$ cat config.mk
export PLATFORM = asap7
export DESIGN_NAME = esm_report_arbiter
export DESIGN_NICKNAME = d
export VERILOG_FILES = /design/src/rtl/esm_pkg.sv /design/src/rtl/esm_rr_select.sv /design/src/rtl/esm_report_arbiter.sv
export SDC_FILE = /design/constraint.sdc
export NUM_CORES = 1
export LEC_CHECK = 0
export BUFFER_PORTS_ARGS = -buffer_cell BUFx4_ASAP7_75t_R
export CAP_MARGIN = 20
export CELL_PAD_IN_SITES_DETAIL_PLACEMENT = 0
export CELL_PAD_IN_SITES_GLOBAL_PLACEMENT = 1
export CORE_MARGIN = 3
export CORE_UTILIZATION = 33
export CORNER = TC
export CTS_CLUSTER_SIZE = 12
export DETAILED_ROUTE_END_ITERATION = 7
export GPL_TIMING_DRIVEN = 0
export PLACE_DENSITY = 0.79
export SLEW_MARGIN = 20
export SYNTH_ARGS = -nofsm -noshare
export SYNTH_HDL_FRONTEND = slang
export SYNTH_SLANG_ARGS = --single-unit
$ cat constraint.sdc
# times in ps, capacitances in fF
create_clock -name Clk -period 518 [get_ports Clk]
set_input_delay 51.8 -clock Clk [delete_from_list [all_inputs] [get_ports Clk]]
set_output_delay 51.8 -clock Clk [all_outputs]
set_load 0.5 [all_outputs]
$ cat src/rtl/esm_pkg.sv
// Shared types and constants for the ESM receiver report path.
package esm_pkg;

  typedef enum logic [1:0] {
    S_IDLE   = 2'd0,
    S_ACTIVE = 2'd1,
    S_DRAIN  = 2'd2
  } esm_report_arbiter_state_t;

  localparam int unsigned esm_report_max_packet_words = 1024;

endpackage : esm_pkg

$ cat src/rtl/esm_rr_select.sv
// Combinational round-robin pick: first asserted request after last_grant, wrapping.
module esm_rr_select #(
  parameter int unsigned NUM_INPUTS = 3
) (
  input  logic [NUM_INPUTS-1:0]         request,
  input  logic [$clog2(NUM_INPUTS)-1:0] last_grant,
  output logic                          any_request,
  output logic [$clog2(NUM_INPUTS)-1:0] grant_index
);

  localparam int unsigned IDX_W = $clog2(NUM_INPUTS);

  int unsigned idx;
  logic        found;

  // Scan indices last_grant+1 .. last_grant+NUM_INPUTS, taking the first requester.
  always_comb begin
    any_request = |request;
    grant_index = '0;
    found       = 1'b0;
    idx         = 0;
    for (int unsigned k = 1; k <= NUM_INPUTS; k++) begin
      idx = 32'(last_grant) + k;
      if (idx >= NUM_INPUTS) begin
        idx = idx - NUM_INPUTS;
      end
      if (!found && request[IDX_W'(idx)]) begin
        found       = 1'b1;
        grant_index = IDX_W'(idx);
      end
    end
  end

endmodule : esm_rr_select

$ cat src/rtl/esm_report_arbiter.sv
// Packet-atomic round-robin merge of report sources onto one registered AXI-stream.
// Overlong packets are cut at MAX_PACKET_WORDS and their remainder is drained.
module esm_report_arbiter
  import esm_pkg::*;
#(
  parameter int unsigned NUM_INPUTS       = 3,
  parameter int unsigned AXI_DATA_WIDTH   = 32,
  parameter int unsigned MAX_PACKET_WORDS = esm_report_max_packet_words
) (
  input  logic                                 Clk,
  input  logic                                 Resetn,
  input  logic [NUM_INPUTS-1:0]                S_axis_valid,
  input  logic [NUM_INPUTS*AXI_DATA_WIDTH-1:0] S_axis_data,
  input  logic [NUM_INPUTS-1:0]                S_axis_last,
  output logic [NUM_INPUTS-1:0]                S_axis_ready,
  output logic                                 M_axis_valid,
  output logic [AXI_DATA_WIDTH-1:0]            M_axis_data,
  output logic                                 M_axis_last,
  input  logic                                 M_axis_ready,
  output logic [$clog2(NUM_INPUTS)-1:0]        Grant_index,
  output logic                                 Grant_active,
  output logic                                 Error_truncated
);

  localparam int unsigned IDX_W = $clog2(NUM_INPUTS);
  localparam int unsigned CNT_W = $clog2(MAX_PACKET_WORDS + 1);

  esm_report_arbiter_state_t state_q, state_d;
  logic [IDX_W-1:0]          grant_q, grant_d;
  logic [IDX_W-1:0]          last_grant_q, last_grant_d;
  logic [CNT_W-1:0]          count_q, count_d;
  logic                      m_valid_q, m_valid_d;
  logic [AXI_DATA_WIDTH-1:0] m_data_q, m_data_d;
  logic                      m_last_q, m_last_d;
  logic                      err_q, err_d;

  logic [AXI_DATA_WIDTH-1:0] src_data [NUM_INPUTS];
  logic                      any_request;
  logic [IDX_W-1:0]          pick;
  logic                      out_free;
  logic                      sel_valid;
  logic                      sel_last;
  logic [AXI_DATA_WIDTH-1:0] sel_data;

  for (genvar i = 0; i < NUM_INPUTS; i++) begin : g_unpack
    assign src_data[i] = S_axis_data[i*AXI_DATA_WIDTH +: AXI_DATA_WIDTH];
  end

  esm_rr_select #(
    .NUM_INPUTS(NUM_INPUTS)
  ) u_rr_select (
    .request     (S_axis_valid),
    .last_grant  (last_grant_q),
    .any_request (any_request),
    .grant_index (pick)
  );

  assign out_free  = !m_valid_q || M_axis_ready;
  assign sel_valid = S_axis_valid[grant_q];
  assign sel_last  = S_axis_last[grant_q];
  assign sel_data  = src_data[grant_q];

  // Next-state, source ready, output-register load and word counting.
  always_comb begin
    state_d      = state_q;
    grant_d      = grant_q;
    last_grant_d = last_grant_q;
    count_d      = count_q;
    m_valid_d    = m_valid_q;
    m_data_d     = m_data_q;
    m_last_d     = m_last_q;
    err_d        = 1'b0;
    S_axis_ready = '0;

    // A consumed word empties the stage unless a new transfer reloads it below.
    if (out_free) begin
      m_valid_d = 1'b0;
    end

    case (state_q)
      S_IDLE: begin
        if (any_request) begin
          grant_d      = pick;
          last_grant_d = pick;
          count_d      = '0;
          state_d      = S_ACTIVE;
        end
      end
      S_ACTIVE: begin
        S_axis_ready[grant_q] = out_free;
        if (sel_valid && out_free) begin
          m_valid_d = 1'b1;
          m_data_d  = sel_data;
          m_last_d  = sel_last;
          if (sel_last) begin
            count_d = '0;
            state_d = S_IDLE;
          end else if (count_q == CNT_W'(MAX_PACKET_WORDS - 1)) begin
            // Final legal word without last: close the packet here and drop the rest.
            m_last_d = 1'b1;
            err_d    = 1'b1;
            count_d  = '0;
            state_d  = S_DRAIN;
          end else begin
            count_d = count_q + CNT_W'(1);
          end
        end
      end
      S_DRAIN: begin
        S_axis_ready[grant_q] = 1'b1;
        if (sel_valid && sel_last) begin
          state_d = S_IDLE;
        end
      end
      default: begin
        state_d = S_IDLE;
      end
    endcase
  end

  // State, grant, counter and output register with synchronous active-low reset.
  always_ff @(posedge Clk) begin
    if (!Resetn) begin
      state_q      <= S_IDLE;
      grant_q      <= '0;
      last_grant_q <= IDX_W'(NUM_INPUTS - 1);
      count_q      <= '0;
      m_valid_q    <= 1'b0;
      m_data_q     <= '0;
      m_last_q     <= 1'b0;
      err_q        <= 1'b0;
    end else begin
      state_q      <= state_d;
      grant_q      <= grant_d;
      last_grant_q <= last_grant_d;
      count_q      <= count_d;
      m_valid_q    <= m_valid_d;
      m_data_q     <= m_data_d;
      m_last_q     <= m_last_d;
      err_q        <= err_d;
    end
  end

  assign M_axis_valid    = m_valid_q;
  assign M_axis_data     = m_data_q;
  assign M_axis_last     = m_last_q;
  assign Grant_index     = grant_q;
  assign Grant_active    = (state_q != S_IDLE);
  assign Error_truncated = err_q;

endmodule : esm_report_arbiter

======== Word-level counts from Yosys, hierarchy flattened ========
Cells that the tools add are included.
word-level totals
  register bits after elaboration ......... 52
  word-level logic and storage cells ...... 94
  output and inout bits ................... 41
  bits of input ports ..................... 105
operators by class
  magnitude comparators ................... 9
  reductions and logical operators ........ 18
  $add $sub $neg .......................... 7
  muxes and demuxes ....................... 40
  bitwise logic cells ..................... 5
  equal/unequal tests ..................... 7
operators by type and width
  kind                                                        number
  binary-select mux 32 bit (select 2 bit)                     1
  two-way mux 32 bit                                          2
  two-way mux 11 bit                                          4
  two-way mux 2 bit                                           11
  case mux 11 bit (2 select lines)                            1
  two-way mux 1 bit                                           13
  less-than comparator 2 x 3 -> 1 bit, second input constant  4
  adder 11 x 1 -> 11 bit, second input constant               1
  equality test 11 x 10 -> 1 bit, second input constant       1
  binary-select mux 1 bit (select 2 bit)                      5
  >= comparator 3 x 2 -> 1 bit, second input constant         3
  adder 2 x 2 -> 3 bit, second input constant                 2
  != test 2 bit, second input constant                        3
  case mux 2 bit (3 select lines)                             1
  case mux 3 bit (2 select lines)                             1
  subtractor 2 bit, second input constant                     3
  logical AND 1 bit                                           5
  AND reduction 2 bit                                         2
  AND reduction 4 bit                                         1
  nonzero test 2 bit                                          2
  OR reduction 4 bit                                          1
  adder 2 x 1 -> 3 bit, second input constant                 1
  AND 3 bit                                                   1
  >= comparator 3 bit, second input constant                  1
  other kinds (12)                                            16

======== Longest topological paths before layout ========
Gate-level depths: netlist of run 1.
  word-level depth ........................ 12
  mapped depth ............................ 8
  depth with buffers taken out ............ 6

======== Hierarchy ========
From an unflattened synthesis of run 1, not the netlist that was laid out.
unflattened totals
  cells, all modules ...................... 372
  area total of the unflattened synthesis .. 44.717 µm²
modules (own cells, without submodules)
  module              area each (µm²)  cells each  instances  sequential area each (µm²)
  esm_report_arbiter  43.857           362         1          14.872
  esm_rr_select       0.860            10          1          0.000

======== Least setup slack after synthesis of run 1 ========
Ideal clock, no wire load.
  path type ............................... flip-flop to flip-flop
  start point ............................. register count_q[0]
  end point ............................... register count_q[2]
  path buffers ............................ 0
  data required time ...................... 511.2 ps
  path slack .............................. 209.8 ps
  library setup time ...................... 6.8 ps
  cell stages (with the launch flop) ...... 7
  data arrival time ....................... 301.4 ps
  period minus slack after synthesis ...... 308.2 ps
  path through ............................ DFFHQNx1 OR3x2 OR3x1 OR5x1 AND3x1 OA21x2 OA211x2
on the way
  cells in the longest elaborated chain, start to end .. 5
  elaborated cells on any way between the ends .. 6
  those cells by class .................... add/sub (1); eq/ne (1); mux (4)
RTL lines
  item                                                                      RTL line                                             source
  from (decl)                                                               esm_report_arbiter.sv:31                             logic [CNT_W-1:0] count_q, count_d;
  from (signal assigned)                                                    esm_report_arbiter.sv:136                            count_q <= count_d;
  adder 11 x 1 -> 11 bit or equality test 11 x 10 -> 1 bit (tied branches)  esm_report_arbiter.sv:105, esm_report_arbiter.sv:98
  two-way mux 11 bit (*)                                                    esm_report_arbiter.sv:98                             end else if (count_q == CNT_W'(MAX_PACKET_WORDS - 1)) begin
  two-way mux 11 bit (*)                                                    esm_report_arbiter.sv:95                             if (sel_last) begin
  two-way mux 11 bit (*)                                                    esm_report_arbiter.sv:91                             if (sel_valid && out_free) begin
  case mux 11 bit (2 select lines) (*)                                      esm_report_arbiter.sv:80                             case (state_q)
Mark *: on every way between the ends. The rest lies on a longest branch, timed or not. The select of a mux whose other input is x is not followed.
A chain may end at the register's enable or synchronous reset.

======== Worst setup path after layout of run 1 ========
  start point ............................. register grant_q[0] (netlist: Grant_index[0])
  end point ............................... output port S_axis_ready[2]
on the way
  cells in the longest elaborated chain, start to end .. 6
  elaborated cells on any way between the ends .. 7
  those cells by class .................... order compare (2); mux (3); bitwise (1); reduce/logical (1)
RTL lines
  item                                                                                                       RTL line                                             source
  from (decl)                                                                                                esm_report_arbiter.sv:29                             logic [IDX_W-1:0] grant_q, grant_d;
  from (signal assigned)                                                                                     esm_report_arbiter.sv:134                            grant_q <= grant_d;
  less-than comparator 2 x 3 -> 1 bit (implied by the code) or >= comparator 2 x 1 -> 1 bit (tied branches)  esm_report_arbiter.sv:90, esm_report_arbiter.sv:110
  logical AND 1 bit (implied by the code)                                                                    esm_report_arbiter.sv:90, esm_report_arbiter.sv:110
  two-way mux 1 bit (implied by the code)                                                                    esm_report_arbiter.sv:90, esm_report_arbiter.sv:110
  demux 1 bit (select 2 bit) (*)                                                                             esm_report_arbiter.sv:90, esm_report_arbiter.sv:110
  AND 3 bit (no line)                                                                                        n/a
  case mux 3 bit (2 select lines) (*)                                                                        esm_report_arbiter.sv:80
  to (decl)                                                                                                  esm_report_arbiter.sv:15                             output logic [NUM_INPUTS-1:0] S_axis_ready,
Mark *: on every way between the ends. The rest lies on a longest branch, timed or not.

==> impl_metrics.csv, run 1 <==
group,metric,value,unit
logic_synthesis,synth_area_leaders,"DFFHQNx1_ASAP7_75t_R, AO221x1_ASAP7_75t_R, OA211x2_ASAP7_75t_R, AND2x2_ASAP7_75t_R, AO21x1_ASAP7_75t_R",
route,route.detailed.wl_per_inst,2.48,um
global_route,grt_pass1_vias,3598,
worst_setup_path,critical_path_class,"flop to output pin",
worst_setup_path,critical_path.reg2reg.startpoint,"count_q[0]$_SDFFE_PN0P_",
global_route,globalRoutem4Util,0.0408,
logic_synthesis,yosysWarnings,1,
worst_setup_path,worst_setup_end_kind,"output pin",
route,drc_violations,0,
global_route,gr-max-usage-layer,"M2",
logic_synthesis,synth_fp_nets,444,
placement,dpl_hpwl,1210,um
global_route,grt.m3_usage,0.0898,
route,num_vias,3763,
floorplanning,rows,40,
worst_setup_path,worst_path_cell_chain,"BUFx2 -> AND2x2 -> BUFx2 -> AND2x2 -> BUFx4",
global_route,globalRoutem2Util,0.0967,
timing,tightestPinTransition,74.6,ps
timing,final_max_slew_viol_count,0,
global_route,maximum_number_of_pins_on_one_net_before_global_route_repair,14,
clock_tree,clk-insertion-delay-late,57,ps
floorplanning,initial_utilization,0.345,
clock_tree,cts_inserted_buffers,5,
logic_synthesis,total_standard_cell_area_after_synthesis,41.7,um2
floorplanning,placeableCoreArea,121,um2
worst_setup_path,r2r_end,"count_q[2]$_SDFFE_PN0P_",
worst_setup_path,critPathArrivalTime,288,ps
floorplanning,ios,146,
clock_tree,clock-root-buffer,"BUFx4_ASAP7_75t_R",
global_route,overflow,0,
route,wirelength,1420,um
timing,max_freq,2.94,GHz
route,drtAntennaViolNets,0,
global_route,grt_pass1_wl,2040,um
clock_tree,htreeDepth,2,
route,drt_iter0_markers,97,
logic_synthesis,synth_seq_area_share,0.357,
logic_synthesis,dominantRegCellSynth,"DFFHQNx1_ASAP7_75t_R",
finish,antenna-diode-count,0,
worst_hold_path,min_to,"M_axis_valid$_SDFF_PN0_",
power,static-leakage-power,56.4,nW
status,outcome,"finished, final reports clean",
worst_hold_path,hp-class,"primary input to flop",
worst_hold_path,hold_path_depth,3,
flow_run,max-cap-violations,0,
clock_tree,post_cts_hold_buffer_count,0,
timing,grt_setup_unrepaired,"false",
clock_tree,clock_tree.buffer_depth,2,
timing,max_slew_margin,0.767,
finish,mostFrequentLayoutCells,"BUFx4_ASAP7_75t_R, DFFHQNx1_ASAP7_75t_R, INVx1_ASAP7_75t_R",
logic_synthesis,synth_top_area_cell,"DFFHQNx1_ASAP7_75t_R",
logic_synthesis,synth.top_cell.area_share,0.357,
global_route,grtUsageTotal,0.0553,
timing,tns,0,ps
clock_tree,post_cts.resized_instances,0,
placement,placed_cells,564,
floorplanning,dieArea,297,um2
clock_tree,cts_num_sinks,51,
timing,fin_crit_sh,0.656,
clock_tree,tritoncts,"built",
logic_synthesis,ys_ff_latch,51,
worst_setup_path,cp_slowest_stage_delay,70,ps
timing,fin_crit,340,ps
finish,drive_gt1_frac,0.565,
logic_synthesis,synth.distinct_cells,25,
timing,hold_viol_final,0,
worst_hold_path,min_from,"M_axis_ready",
worst_setup_path,number_of_cells_on_the_worst_reg_to_reg_path,6,
clock_tree,cts_setup_buffers,0,
timing,fin_worst_skew,3.76,ps
worst_setup_path,crit_required,466,ps
logic_synthesis,async_s_r_ff_share_synth,0,
placement,gp_routability_congestion,0.516,
power,overall_power_of_the_completed_layout,298,uW
power,vdd_ir_drop_max,2.68,mV
finish,final_cell_count_no_fill,570,
worst_setup_path,worst_path_max_delay_cell,"DFFHQNx1_ASAP7_75t_R",
worst_setup_path,start_kind,"flop",
floorplanning,die-width,17.2,um
route,drt_pre_antenna_iters,4,
timing,setup_viol,0,
logic_synthesis,avgSynthCellArea,0.123,um2
placement,io_buffer_count,145,
power,p_per_area,5010,mW/mm2
logic_synthesis,synthesis.instances,339,
finish,flow.area_growth_from_synthesis,42.5,%
finish,finish.net_count,596,
worst_setup_path,rrSetupSlack,190,ps
finish,layout_commonest_cell,"BUFx4_ASAP7_75t_R",
clock_tree,clk_pin_slew_worst_paths,26,ps
floorplanning,die_h,17.2,um
route,detail_route.vias_per_cell,6.60,
worst_setup_path,critical_path_peak_fanout,10,
==> power by group <==
| part | internal (mW) | total, mW | switching, mW | leakage [nW] |
|---|---|---|---|---|
| clock | 0.0196 | 0.0537 | 0.0341 | 0.665 |
| sequential | 0.131 | 0.135 | 0.00384 | 11.4 |
| combinational | 0.0680 | 0.109 | 0.0408 | 44.4 |
==> worst max-delay path: cells and delay by family, from the launching register on <==
kind / cells / cell delay, ps
buffers and inverters: 3 / 97
AND/OR/NAND/NOR: 2 / 62
flip-flops: 1 / 70
==> metal layers <==
metal,wire (um),part of all wire
M7,0,0
M6,0,0
M2,446,0.31
M5,209,0.15
M3,533,0.38
M4,226,0.16
==> cell usage after synthesis, drive strengths merged (2+ instances only) <==
| cell type | number |
|---|---|
| AO21 | 35 |
| AND3 | 12 |
| OR4 | 5 |
| AND2 | 45 |
| XOR2 | 3 |
| DFFHQN | 51 |
| NAND2 | 7 |
| NOR2 | 4 |
| OA211 | 37 |
| OAI21 | 5 |
| OR3 | 10 |
| OR2 | 2 |
| OA21 | 9 |
| BUF | 28 |
| AO221 | 32 |
| INV | 46 |
| OR5 | 2 |
==> cells by family after synthesis <==
logic type,synth area share
XOR/XNOR,0.0116
AO/OA/AOI/OAI,0.337
AND/OR/NAND/NOR,0.196
buffers and inverters,0.0984
flip-flops,0.357
==> layout make-up <==
class,count,area (um2)
buffer,28,2.08
multi-input combinational,214,22.7
timing repair buffer,145,14.8
tap,80,2.33
sequential,51,14.9
fill,663,61.4
clock buffer,6,0.583
inverter,46,2.01
==> per-stage QoR <==
stage                      util  setup WS [ps]  hold WS, ps  instance area [um2]
final                     0.492            178         35.3                 59.4
after CTS                 0.492            174         33.6                 59.4
after detailed placement  0.487            193         59.2                 58.8
after floorplan               -            210         57.1                 41.7
after global placement    0.487            195         59.4                 58.8
after global routing      0.492            163         32.8                 59.4
==> worst max path at each step <==
stage	startpoint	endpoint	slack [ps]	cells after the start
3_5_place_dp	count_q[0]$_SDFFE_PN0P_	count_q[2]$_SDFFE_PN0P_	193	6
4_1_cts	Grant_index[0]$_SDFFE_PN0P_	S_axis_ready[2]	174	5
2_1_floorplan	count_q[0]$_SDFFE_PN0P_	count_q[2]$_SDFFE_PN0P_	210	6
5_1_grt	Grant_index[0]$_SDFFE_PN0P_	S_axis_ready[2]	163	5
6_report	Grant_index[0]$_SDFFE_PN0P_	S_axis_ready[2]	178	5
3_3_place_gp	count_q[0]$_SDFFE_PN0P_	count_q[2]$_SDFFE_PN0P_	195	6
==> sequential cells by signal, summed over array words and instances, names as in the netlist <==
| name | flops |
|---|---|
| M_axis_last | 1 |
| last_grant_q | 1 |
| state_q | 2 |
| Grant_index | 2 |
| count_q | 11 |
| M_axis_valid | 1 |
| M_axis_data | 32 |
| Error_truncated | 1 |
Power figures use the tool's default switching activity.
==> inputs of run 2 (changes only) <==
--- a/config.mk
+++ b/config.mk
@@ -15,7 +15,7 @@
 export CTS_CLUSTER_SIZE = 12
 export DETAILED_ROUTE_END_ITERATION = 7
 export GPL_TIMING_DRIVEN = 0
-export PLACE_DENSITY = 0.79
+export PLACE_DENSITY = 0.82
 export SLEW_MARGIN = 20
 export SYNTH_ARGS = -nofsm -noshare
 export SYNTH_HDL_FRONTEND = slang
==> constraint.sdc (replaced) <==
# times in ps, capacitances in fF
create_clock -name Clk -period 282 [get_ports Clk]
set_input_delay 28.2 -clock Clk [delete_from_list [all_inputs] [get_ports Clk]]
set_output_delay 28.2 -clock Clk [all_outputs]
set_load 0.5 [all_outputs]
==> run 2 against run 1 <==
  * The flow now finishes with violations (setup timing)
  * Clock power is 84% higher
  * Core utilization up 2.9 points
  * Power up 91%
  * Critical path type is now flop to flop
  * Critical endpoint is now M_axis_data[12]$_SDFFE_PN0P_
  * Largest cell class unchanged
==> impl_metrics.csv, run 2 (synthesis gave the netlist of run 1 again) <==
group,metric,value,unit
floorplanning,rows,40,
power,power_frac_seq,0.435,
finish,flow.area_growth_from_synthesis,51.0,%
worst_setup_path,critical_path_peak_fanout,6,
global_route,grt_pass1_vias,3790,
timing,max_slew_margin,0.852,
clock_tree,post_cts_hold_buffer_count,0,
power,comb_power_share,0.392,
finish,antenna-diode-count,0,
timing,tns,-162,ps
clock_tree,cts_num_sinks,51,
finish,drive_gt1_frac,0.593,
clock_tree,cts_inserted_buffers,5,
floorplanning,initial_utilization,0.345,
placement,dpl_hpwl,1230,um
global_route,grt_pass1_wl,2160,um
clock_tree,clk-insertion-delay-late,58,ps
placement,placed_cells,564,
route,drtAntennaViolNets,0,
power,static-leakage-power,64.0,nW
floorplanning,die_h,17.2,um
clock_tree,clock_tree.buffer_depth,2,
worst_setup_path,start_kind,"flop",
worst_setup_path,critPathArrivalTime,343,ps
power,pwr-share-clk,0.173,
global_route,grtUsageTotal,0.0586,
floorplanning,die-width,17.2,um
clock_tree,clk_pin_slew_worst_paths,27,ps
status,failed_checks,"setup timing",
power,overall_power_of_the_completed_layout,569,uW
finish,final_cell_count_no_fill,598,
timing,grt_setup_unrepaired,"true",
floorplanning,dieArea,297,um2
route,route.detailed.wl_per_inst,2.49,um
power,p_per_area,9050,mW/mm2
timing,tightestPinTransition,47.5,ps
route,wirelength,1490,um
placement,io_buffer_count,145,
timing,hold_viol_final,0,
timing,fin_worst_skew,4.25,ps
route,drc_violations,0,
timing,final_max_slew_viol_count,0,
worst_setup_path,crit_required,336,ps
finish,largest_register_ffs,32,
route,detail_route.vias_per_cell,6.63,
power,vdd_ir_drop_max,4.66,mV
timing,max_freq,3.45,GHz
timing,worst_slack,-7.54,ps
finish,ff_latch_area,14.9,um2
route,num_vias,3962,
power,cell_internal_pwr,419,uW
placement,gp_routability_congestion,0.528,
finish,multiInputGateArea,22.9,um2
global_route,overflow,0,
status,outcome,"finished, violations left",
timing,fin_crit_sh,1.03,
finish,finish.net_count,624,
timing,setup_viol,30,
power,p_sw_frac,0.264,
power,switching_power,150,uW
flow_run,max-cap-violations,0,
floorplanning,ios,146,
worst_hold_path,hp-class,"primary input to flop",
timing,fin_crit,290,ps
global_route,maximum_number_of_pins_on_one_net_before_global_route_repair,14,
floorplanning,placeableCoreArea,121,um2
clock_tree,htreeDepth,2,
worst_setup_path,worst_setup_end_kind,"flop",
clock_tree,clock-root-buffer,"BUFx4_ASAP7_75t_R",
clock_tree,tritoncts,"built",
finish,nFillCells,666,
finish,layout_commonest_cell,"BUFx4_ASAP7_75t_R",
finish,mostFrequentLayoutCells,"BUFx4_ASAP7_75t_R, DFFHQNx1_ASAP7_75t_R, INVx1_ASAP7_75t_R",
worst_setup_path,critical_path_class,"flop to flop",
route,drt_pre_antenna_iters,4,
route,drt_iter0_markers,140,
## run 2: cell count changes in the layout (fill, tap and decap cells not counted), sizes merged
| cell | delta |
|---|---|
| OR3 | +1 |
| BUF | +27 |
## run 2: worst max-delay path, stage by stage (launching register included)
cell	delay (ps)
DFFHQNx1_ASAP7_75t_R	70
NAND2x1_ASAP7_75t_R	16
OA211x2_ASAP7_75t_R	47
OR3x2_ASAP7_75t_R	56
BUFx6f_ASAP7_75t_R	29
AO221x1_ASAP7_75t_R	30
OA211x2_ASAP7_75t_R	35
## run 2: area by class of cell
type	instances	area share
inverter	46	0.0327
buffer	28	0.0424
timing repair buffer	172	0.278
multi-input combinational	215	0.364
sequential	51	0.236
tap	80	0.0371
clock buffer	6	0.00927
## run 2: final timing paths
kind / to / from / cells past startpoint / slack, ps
setup / recovery: M_axis_data[12]$_SDFFE_PN0P_ / Grant_index[0]$_SDFFE_PN0P_ / 6 / -8
hold / removal: Error_truncated$_SDFF_PP0_ / S_axis_last[2] / 3 / 11
hold reg to reg: count_q[10]$_SDFFE_PN0P_ / count_q[10]$_SDFFE_PN0P_ / 2 / 61
setup reg to reg: M_axis_data[12]$_SDFFE_PN0P_ / Grant_index[0]$_SDFFE_PN0P_ / 6 / -8
## run 2: what timing repair did
item                                    CTS  global route
endpoints found under the setup margin   42            44
setup buffers                            17             7
cloned                                    4             0
gates resized for setup                  28             5
pin swaps                                11            16
## run 2: metal layers
metal  wire, um  part of all wire  GRT usage  vias up
M7            0                 0          0        -
M6            0                 0          0        0
M5          229              0.15     0.0545        0
M4          211              0.14     0.0406      124
M3          566              0.38     0.0958      262
M2          484              0.32      0.103     2008
M1            -                 -          -     1568
## run 2: per-stage QoR
stage / setup slack [ps] / hold slack (ps) / util / instance area, um2
after floorplan: -16.1 / 49.0 / - / 41.7
after global placement: -31.3 / 59.7 / 0.488 / 58.9
after detailed placement: -35.0 / 62.0 / 0.488 / 58.9
after CTS: -9.88 / 8.91 / 0.515 / 62.2
after global routing: -15.0 / 9.58 / 0.521 / 62.9
final: -7.54 / 11.3 / 0.521 / 62.9
## run 2: power by group through the flow
stage	sequential, mW	clock [mW]	combinational (mW)
floorplan	0.257	0	0.117
global placement	0.258	0	0.203
detailed placement	0.258	0	0.204
CTS	0.248	0.102	0.223
global route	0.248	0.107	0.235
finish	0.248	0.0986	0.223
